==> config.mk <==
export PLATFORM = asap7
export DESIGN_NAME = irq_source_ctrl
export DESIGN_NICKNAME = d
export VERILOG_FILES = /design/src/rtl/irq_source_ctrl.sv
export SDC_FILE = /design/constraint.sdc
export NUM_CORES = 1
export LEC_CHECK = 0
export ABC_AREA = 0
export BUFFER_PORTS_ARGS = -buffer_cell BUFx2_ASAP7_75t_R
export CAP_MARGIN = 20
export CORE_UTILIZATION = 58
export CORNER = BC
export DETAILED_ROUTE_END_ITERATION = 10
export HOLD_SLACK_MARGIN = 8.0
export MAX_ROUTING_LAYER = M5
export PLACE_DENSITY_LB_ADDON = 0.05
export SLEW_MARGIN = 20
export SYNTH_ARGS = -nofsm -noshare
export SYNTH_HDL_FRONTEND = slang
export SYNTH_SLANG_ARGS = --single-unit
==> constraint.sdc <==
# times in ps, capacitances in fF
create_clock -name clk -period 319 [get_ports clk]
set_input_delay 15.95 -clock clk [delete_from_list [all_inputs] [get_ports clk]]
set_output_delay 15.95 -clock clk [all_outputs]
set_load 1 [all_outputs]
==> src/rtl/irq_source_ctrl.sv <==
// Machine-level interrupt source: memory-mapped mtime/mtimecmp/msip,
// external interrupt synchroniser and edge latch, and a prioritised
// interrupt request (valid + cause) toward the CSR trap-entry logic.
module irq_source_ctrl #(
  parameter logic [31:0] BASE_ADDR   = 32'h0200_0000,
  parameter int unsigned TICK_DIV    = 1,
  parameter int unsigned SYNC_STAGES = 2
) (
  input  logic        clk,
  input  logic        reset,
  input  logic        req_valid,
  input  logic        req_write,
  input  logic [31:0] req_addr,
  input  logic [63:0] req_wdata,
  input  logic [7:0]  req_strb,
  output logic        resp_valid,
  output logic [63:0] resp_rdata,
  output logic        resp_err,
  input  logic        ext_irq,
  output logic        irq_valid,
  output logic [1:0]  irq_code,
  input  logic        irq_ack,
  output logic [63:0] mtime_out
);

  localparam int unsigned PW = (TICK_DIV > 1) ? $clog2(TICK_DIV) : 1;

  typedef enum logic [1:0] {
    IRQ_NONE  = 2'd0,
    IRQ_SW    = 2'd1,
    IRQ_TIMER = 2'd2,
    IRQ_EXT   = 2'd3
  } irq_code_e;

  // Register offsets inside the block
  localparam logic [31:0] OFF_MSIP     = 32'h0000_0000;
  localparam logic [31:0] OFF_MTIMECMP = 32'h0000_4000;
  localparam logic [31:0] OFF_MTIME    = 32'h0000_BFF8;

  // Replace only the byte lanes whose strobe is set
  function automatic logic [63:0] merge_bytes(input logic [63:0] old_v,
                                              input logic [63:0] new_v,
                                              input logic [7:0]  strb);
    logic [63:0] res;
    res = old_v;
    for (int i = 0; i < 8; i++) begin
      if (strb[i]) res[i*8 +: 8] = new_v[i*8 +: 8];
    end
    return res;
  endfunction

  logic [PW-1:0]          presc_q, presc_d;
  logic [63:0]            mtime_q, mtime_d;
  logic [63:0]            mtimecmp_q, mtimecmp_d;
  logic                   msip_q, msip_d;
  logic                   resp_valid_q, resp_valid_d;
  logic [63:0]            resp_rdata_q, resp_rdata_d;
  logic                   resp_err_q, resp_err_d;
  logic [SYNC_STAGES-1:0] sync_q;
  logic                   ext_prev_q;
  logic                   tip_q, sip_q, eip_q, eip_d;

  logic [31:0] offset;
  logic        sel_msip, sel_cmp, sel_time, hit, wr, rd, tick, ext_rise, ack_ext;
  irq_code_e   code_w;

  assign offset   = req_addr - BASE_ADDR;
  assign sel_msip = (offset == OFF_MSIP);
  assign sel_cmp  = (offset == OFF_MTIMECMP);
  assign sel_time = (offset == OFF_MTIME);
  assign hit      = sel_msip | sel_cmp | sel_time;
  assign wr       = req_valid & req_write & hit;
  assign rd       = req_valid & ~req_write & hit;
  assign tick     = (presc_q == PW'(TICK_DIV - 1));

  // Prescaler, timer registers, msip and MMIO response next-state
  always_comb begin
    // NOTE: every combinational output gets a default first, so no path can leave it unassigned and infer a latch.
    presc_d      = tick ? '0 : presc_q + PW'(1);
    mtime_d      = mtime_q;
    mtimecmp_d   = mtimecmp_q;
    msip_d       = msip_q;
    resp_valid_d = req_valid;
    resp_err_d   = req_valid & ~hit;
    resp_rdata_d = '0;

    // A software write to mtime overrides the tick in the same cycle
    if (wr && sel_time)   mtime_d = merge_bytes(mtime_q, req_wdata, req_strb);
    else if (tick)        mtime_d = mtime_q + 64'd1;
    if (wr && sel_cmp)    mtimecmp_d = merge_bytes(mtimecmp_q, req_wdata, req_strb);
    if (wr && sel_msip && req_strb[0]) msip_d = req_wdata[0];

    // Reads see the register values from before any same-cycle write
    if (rd) begin
      if (sel_msip)     resp_rdata_d = {63'd0, msip_q};
      else if (sel_cmp) resp_rdata_d = mtimecmp_q;
      else              resp_rdata_d = mtime_q;
    end
  end

  // Highest-priority pending source drives the request to the CSR unit
  always_comb begin
    code_w = IRQ_NONE;
    if (eip_q)      code_w = IRQ_EXT;
    else if (sip_q) code_w = IRQ_SW;
    else if (tip_q) code_w = IRQ_TIMER;
  end

  assign ext_rise = sync_q[SYNC_STAGES-1] & ~ext_prev_q;
  assign ack_ext  = irq_ack & (code_w == IRQ_EXT);
  // A fresh edge coinciding with the clearing ack keeps the source pending
  assign eip_d    = ext_rise | (eip_q & ~ack_ext);

  // Timer, msip and MMIO response state
  always_ff @(posedge clk or negedge reset) begin
    if (!reset) begin
      presc_q      <= '0;
      mtime_q      <= '0;
      mtimecmp_q   <= '1;
      msip_q       <= 1'b0;
      resp_valid_q <= 1'b0;
      resp_rdata_q <= '0;
      resp_err_q   <= 1'b0;
    end else begin
      // NOTE: sequential state uses non-blocking assignments so every register samples pre-edge values.
      presc_q      <= presc_d;
      mtime_q      <= mtime_d;
      mtimecmp_q   <= mtimecmp_d;
      msip_q       <= msip_d;
      resp_valid_q <= resp_valid_d;
      resp_rdata_q <= resp_rdata_d;
      resp_err_q   <= resp_err_d;
    end
  end

  // External line synchroniser, edge detector and registered pending bits
  always_ff @(posedge clk or negedge reset) begin
    if (!reset) begin
      sync_q     <= '0;
      ext_prev_q <= 1'b0;
      tip_q      <= 1'b0;
      sip_q      <= 1'b0;
      eip_q      <= 1'b0;
    end else begin
      sync_q     <= {sync_q[SYNC_STAGES-2:0], ext_irq};
      ext_prev_q <= sync_q[SYNC_STAGES-1];
      tip_q      <= (mtime_q >= mtimecmp_q);
      sip_q      <= msip_q;
      eip_q      <= eip_d;
    end
  end

  assign resp_valid = resp_valid_q;
  assign resp_rdata = resp_rdata_q;
  assign resp_err   = resp_err_q;
  assign irq_valid  = (code_w != IRQ_NONE);
  assign irq_code   = code_w;
  assign mtime_out  = mtime_q;

endmodule

==> impl_metrics.py <==
metrics = {
    "run_status": {
        "status": "finished, final reports clean",
    },
    "worst_setup_path": {
        "startpoint": "mtime_out[0]$_DFFE_PN0P_",
        "reg2reg_slack_ps": 6,
        "critPathSlowestCell": "OR5x1",
        "critPathLaunchType": "flop",
        "rr_startpoint": "mtime_out[0]$_DFFE_PN0P_",
        "cp_top_family": "simple AND/OR/NAND/NOR gates",
        "arrival_ps": 370,
        "cpPeakStageDelay_ps": 47,
        "crit_chain": "OR5x1, OR3x2, OR5x1, OR3x1, OR4x1, AO21x1, NAND2x1, OA211x2, BUFx2",
        "crit_type": "flop to flop",
        "cp.required_ps": 376,
        "cp-end-kind": "flop",
        "cp_max_fo": 7,
        "path_buf_inv": 1,
        "cpMostUsedCell": "OR5x1",
    },
    "die": {
        "die_w_um": 19.5,
        "core_area_um2": 302,
        "die_area_um2": 381,
        "dieHeight_um": 19.5,
        "num_rows": 64,
        "start_util": 0.589,
        "pin_count": 243,
    },
    "pwr": {
        "irDropWorstVdd_uv": 3200,
        "p_total_uw": 1600,
        "power_density_nw_per_um2": 6500,
        "p_leak_uw": 0.149,
    },
    "timing": {
        "period_share": 0.980,
        "fmax_mhz": 3200,
        "maxSlewViolCount": 0,
        "finClkSkew_ps": 5.96,
        "relSlewSlack": 0.381,
        "grt_setup_unrepaired": "false",
        "hold_violations": 0,
        "setup_tns_ps": 0,
        "fin_crit_ps": 313,
        "worst_slack_ps": 6.30,
        "hold_ws_ps": 10.1,
        "worst_pin_slew_ps": 198,
        "setup_violations": 0,
    },
    "route": {
        "drc": 0,
        "wl_m4_um": 828,
        "dr.pass1.iters": 5,
        "routed_wl_um": 5130,
        "highest_layer": "M5",
        "drt.antenna.violating_nets": 0,
        "wl_m3_um": 2600,
        "avgViaCountPerCell": 7.19,
        "wire_per_inst_um": 2.16,
        "drt-m2-wl_um": 1540,
        "drtIter0Drc": 428,
        "num_vias": 17108,
    },
    "worst_hold_path": {
        "min_path_type": "input pin to async pin",
    },
    "logic_synthesis": {
        "ys_async_sr_fraction": 1.00,
        "synth_flop_cell": "DFFASRHQNx1",
        "ys_warn_count": 1,
        "synth_area_um2": 178,
        "avgSynthCellArea_um2": 0.132,
        "synthCells": 1351,
        "synthDistinctLibCells": 37,
        "ys_seq_area_frac": 0.428,
        "ys_ff_latch": 201,
    },
    "clock_tree": {
        "htreeDepth": 1,
        "cts-root-buf": "BUFx4",
        "clk_pin_slew_worst_paths_ps": 12,
        "cts_resized": 0,
        "clockBufferDepth": 3,
        "cts_tree": "built",
        "insertion_delay_ps": 73,
        "cts_made_buffers": 24,
        "cts_sinks": 201,
    },
    "finish": {
        "nets": 2344,
        "area_growth_pct": 38.5,
        "finalInstanceArea_um2": 247,
        "antenna_cells": 0,
        "fill_cells": 1332,
        "final_cell_mix": "BUFx2, INVx1, DFFASRHQNx1, TIEHIx1, OA21x2",
        "drive_above_1_share": 0.474,
        "final_common_cell": "BUFx2",
    },
    "global_routing": {
        "grt_pass1_wl_um": 7790,
        "grt_pass1_vias": 15316,
        "grt_max_degree": 67,
        "track_usage": 0.203,
        "grt.overflow.total": 0,
    },
    "placement": {
        "numPortBuffers": 242,
        "post_dp_cell_area_um2": 208,
        "dp_slack_ps": 22.8,
        "gp_congestion": 0.671,
        "dp_hpwl_um": 3350,
    },
    "run": {
        "maxCapViolCount": 0,
    },
}
==> logic make-up (layout without fill, tap and decap cells) <==
group           Yosys count  after routing  share of synthesized area
compound gates          432            432                      0.259
xor+xnor                 23             23                     0.0207
simple gates            375            375                      0.192
other cells               1            201                   0.000246
buf+inv                 308           1007                     0.0917
fa+ha+maj                11             11                    0.00810
flops                   201            201                      0.428
==> sequential cells by signal, summed over array words and instances (netlist names) <==
name / flops
mtime_out: 64
mtimecmp_q: 64
resp_rdata: 64
sync_q: 2
eip_q: 1
ext_prev_q: 1
msip_q: 1
resp_err: 1
resp_valid: 1
sip_q: 1
tip_q: 1
==> cells in the mapped netlist, drive strengths merged (2+ instances only) <==
| cell | n | area, um2 |
|---|---|---|
| XNOR2 | 20 | 3.21 |
| OA211 | 36 | 4.20 |
| AO222 | 2 | 0.350 |
| AND4 | 9 | 0.919 |
| DFFASRHQN | 201 | 76.2 |
| AND2 | 19 | 1.66 |
| AND3 | 80 | 7.00 |
| OR3 | 53 | 4.65 |
| OAI21 | 12 | 1.40 |
| NOR3 | 4 | 0.642 |
| AO221 | 12 | 1.75 |
| INV | 214 | 9.36 |
| MAJ | 11 | 1.44 |
| AND5 | 5 | 0.583 |
| BUF | 94 | 6.97 |
| AO22 | 17 | 2.23 |
| XOR2 | 3 | 0.481 |
| NOR2 | 100 | 8.75 |
| AOI22 | 13 | 1.90 |
| OA222 | 4 | 0.700 |
| NAND2 | 39 | 3.41 |
| OR5 | 14 | 1.63 |
| AO21 | 134 | 11.7 |
| AOI221 | 2 | 0.408 |
| OR4 | 28 | 2.86 |
| OA21 | 150 | 15.3 |
| AO32 | 17 | 1.98 |
| AOI21 | 20 | 2.33 |
| OAI22 | 11 | 1.60 |
| OR2 | 24 | 2.10 |
==> metrics by stage <==
stage,util,cells
CTS,0.803,2324
global placement,0.687,1893
detailed placement,0.687,1893
floorplan,-,1551
finish,0.816,2378
global route,0.816,2378
==> path summary, 6_finish.rpt <==
kind | cells after the start | endpoint
setup / recovery | 9 | mtime_out[27]$_DFFE_PN0P_
hold / removal | 6 | mtime_out[54]$_DFFE_PN0P_
setup reg to reg | 9 | mtime_out[27]$_DFFE_PN0P_
hold reg to reg | 1 | sync_q[1]$_DFF_PN0_
max in group asynchronous | 6 | mtimecmp_q[39]$_DFFE_PN1P_
min in group clk | 7 | mtime_out[0]$_DFFE_PN0P_
==> layer usage <==
metal,vias to the layer above,GRT usage
M3,1707,0.332
M2,9021,0.351
M6,0,-
M5,0,0.0311
M7,-,-
M4,187,0.0432
M1,6193,-
==> worst register-to-register path, stage by stage, from the launching register on <==
cell and delay, ps:
DFFASRHQNx1 43, OR5x1 44, OR3x2 36, OR5x1 48
OR3x1 39, OR4x1 30, AO21x1 16, NAND2x1 8
OA211x2 21, BUFx2 13
==> area by class of cell <==
cell class | count | area [um2] | share of cell area
timing repair buffer | 751 | 56.4 | 0.229
clock buffer | 42 | 6.59 | 0.0267
multi-input combinational | 841 | 85.6 | 0.347
tie | 201 | 8.79 | 0.0356
inverter | 214 | 9.36 | 0.0379
sequential | 201 | 76.2 | 0.309
tap | 128 | 3.73 | 0.0151
==> power breakdown <==
group          switching (uW)  leakage, uW  internal [uW]
registers                1.17       0.0205            541
logic                     101        0.123           93.2
clock network             345      0.00563            522
total                     448        0.149           1160
==> repair_timing <==
item                                   CTS  global route
endpoints found under the hold margin  289            58
setup buffers                            0             2
setup endpoints to repair                0             6
hold buffers                           389            52
Note: power is estimated with default switching activity, not from simulation.
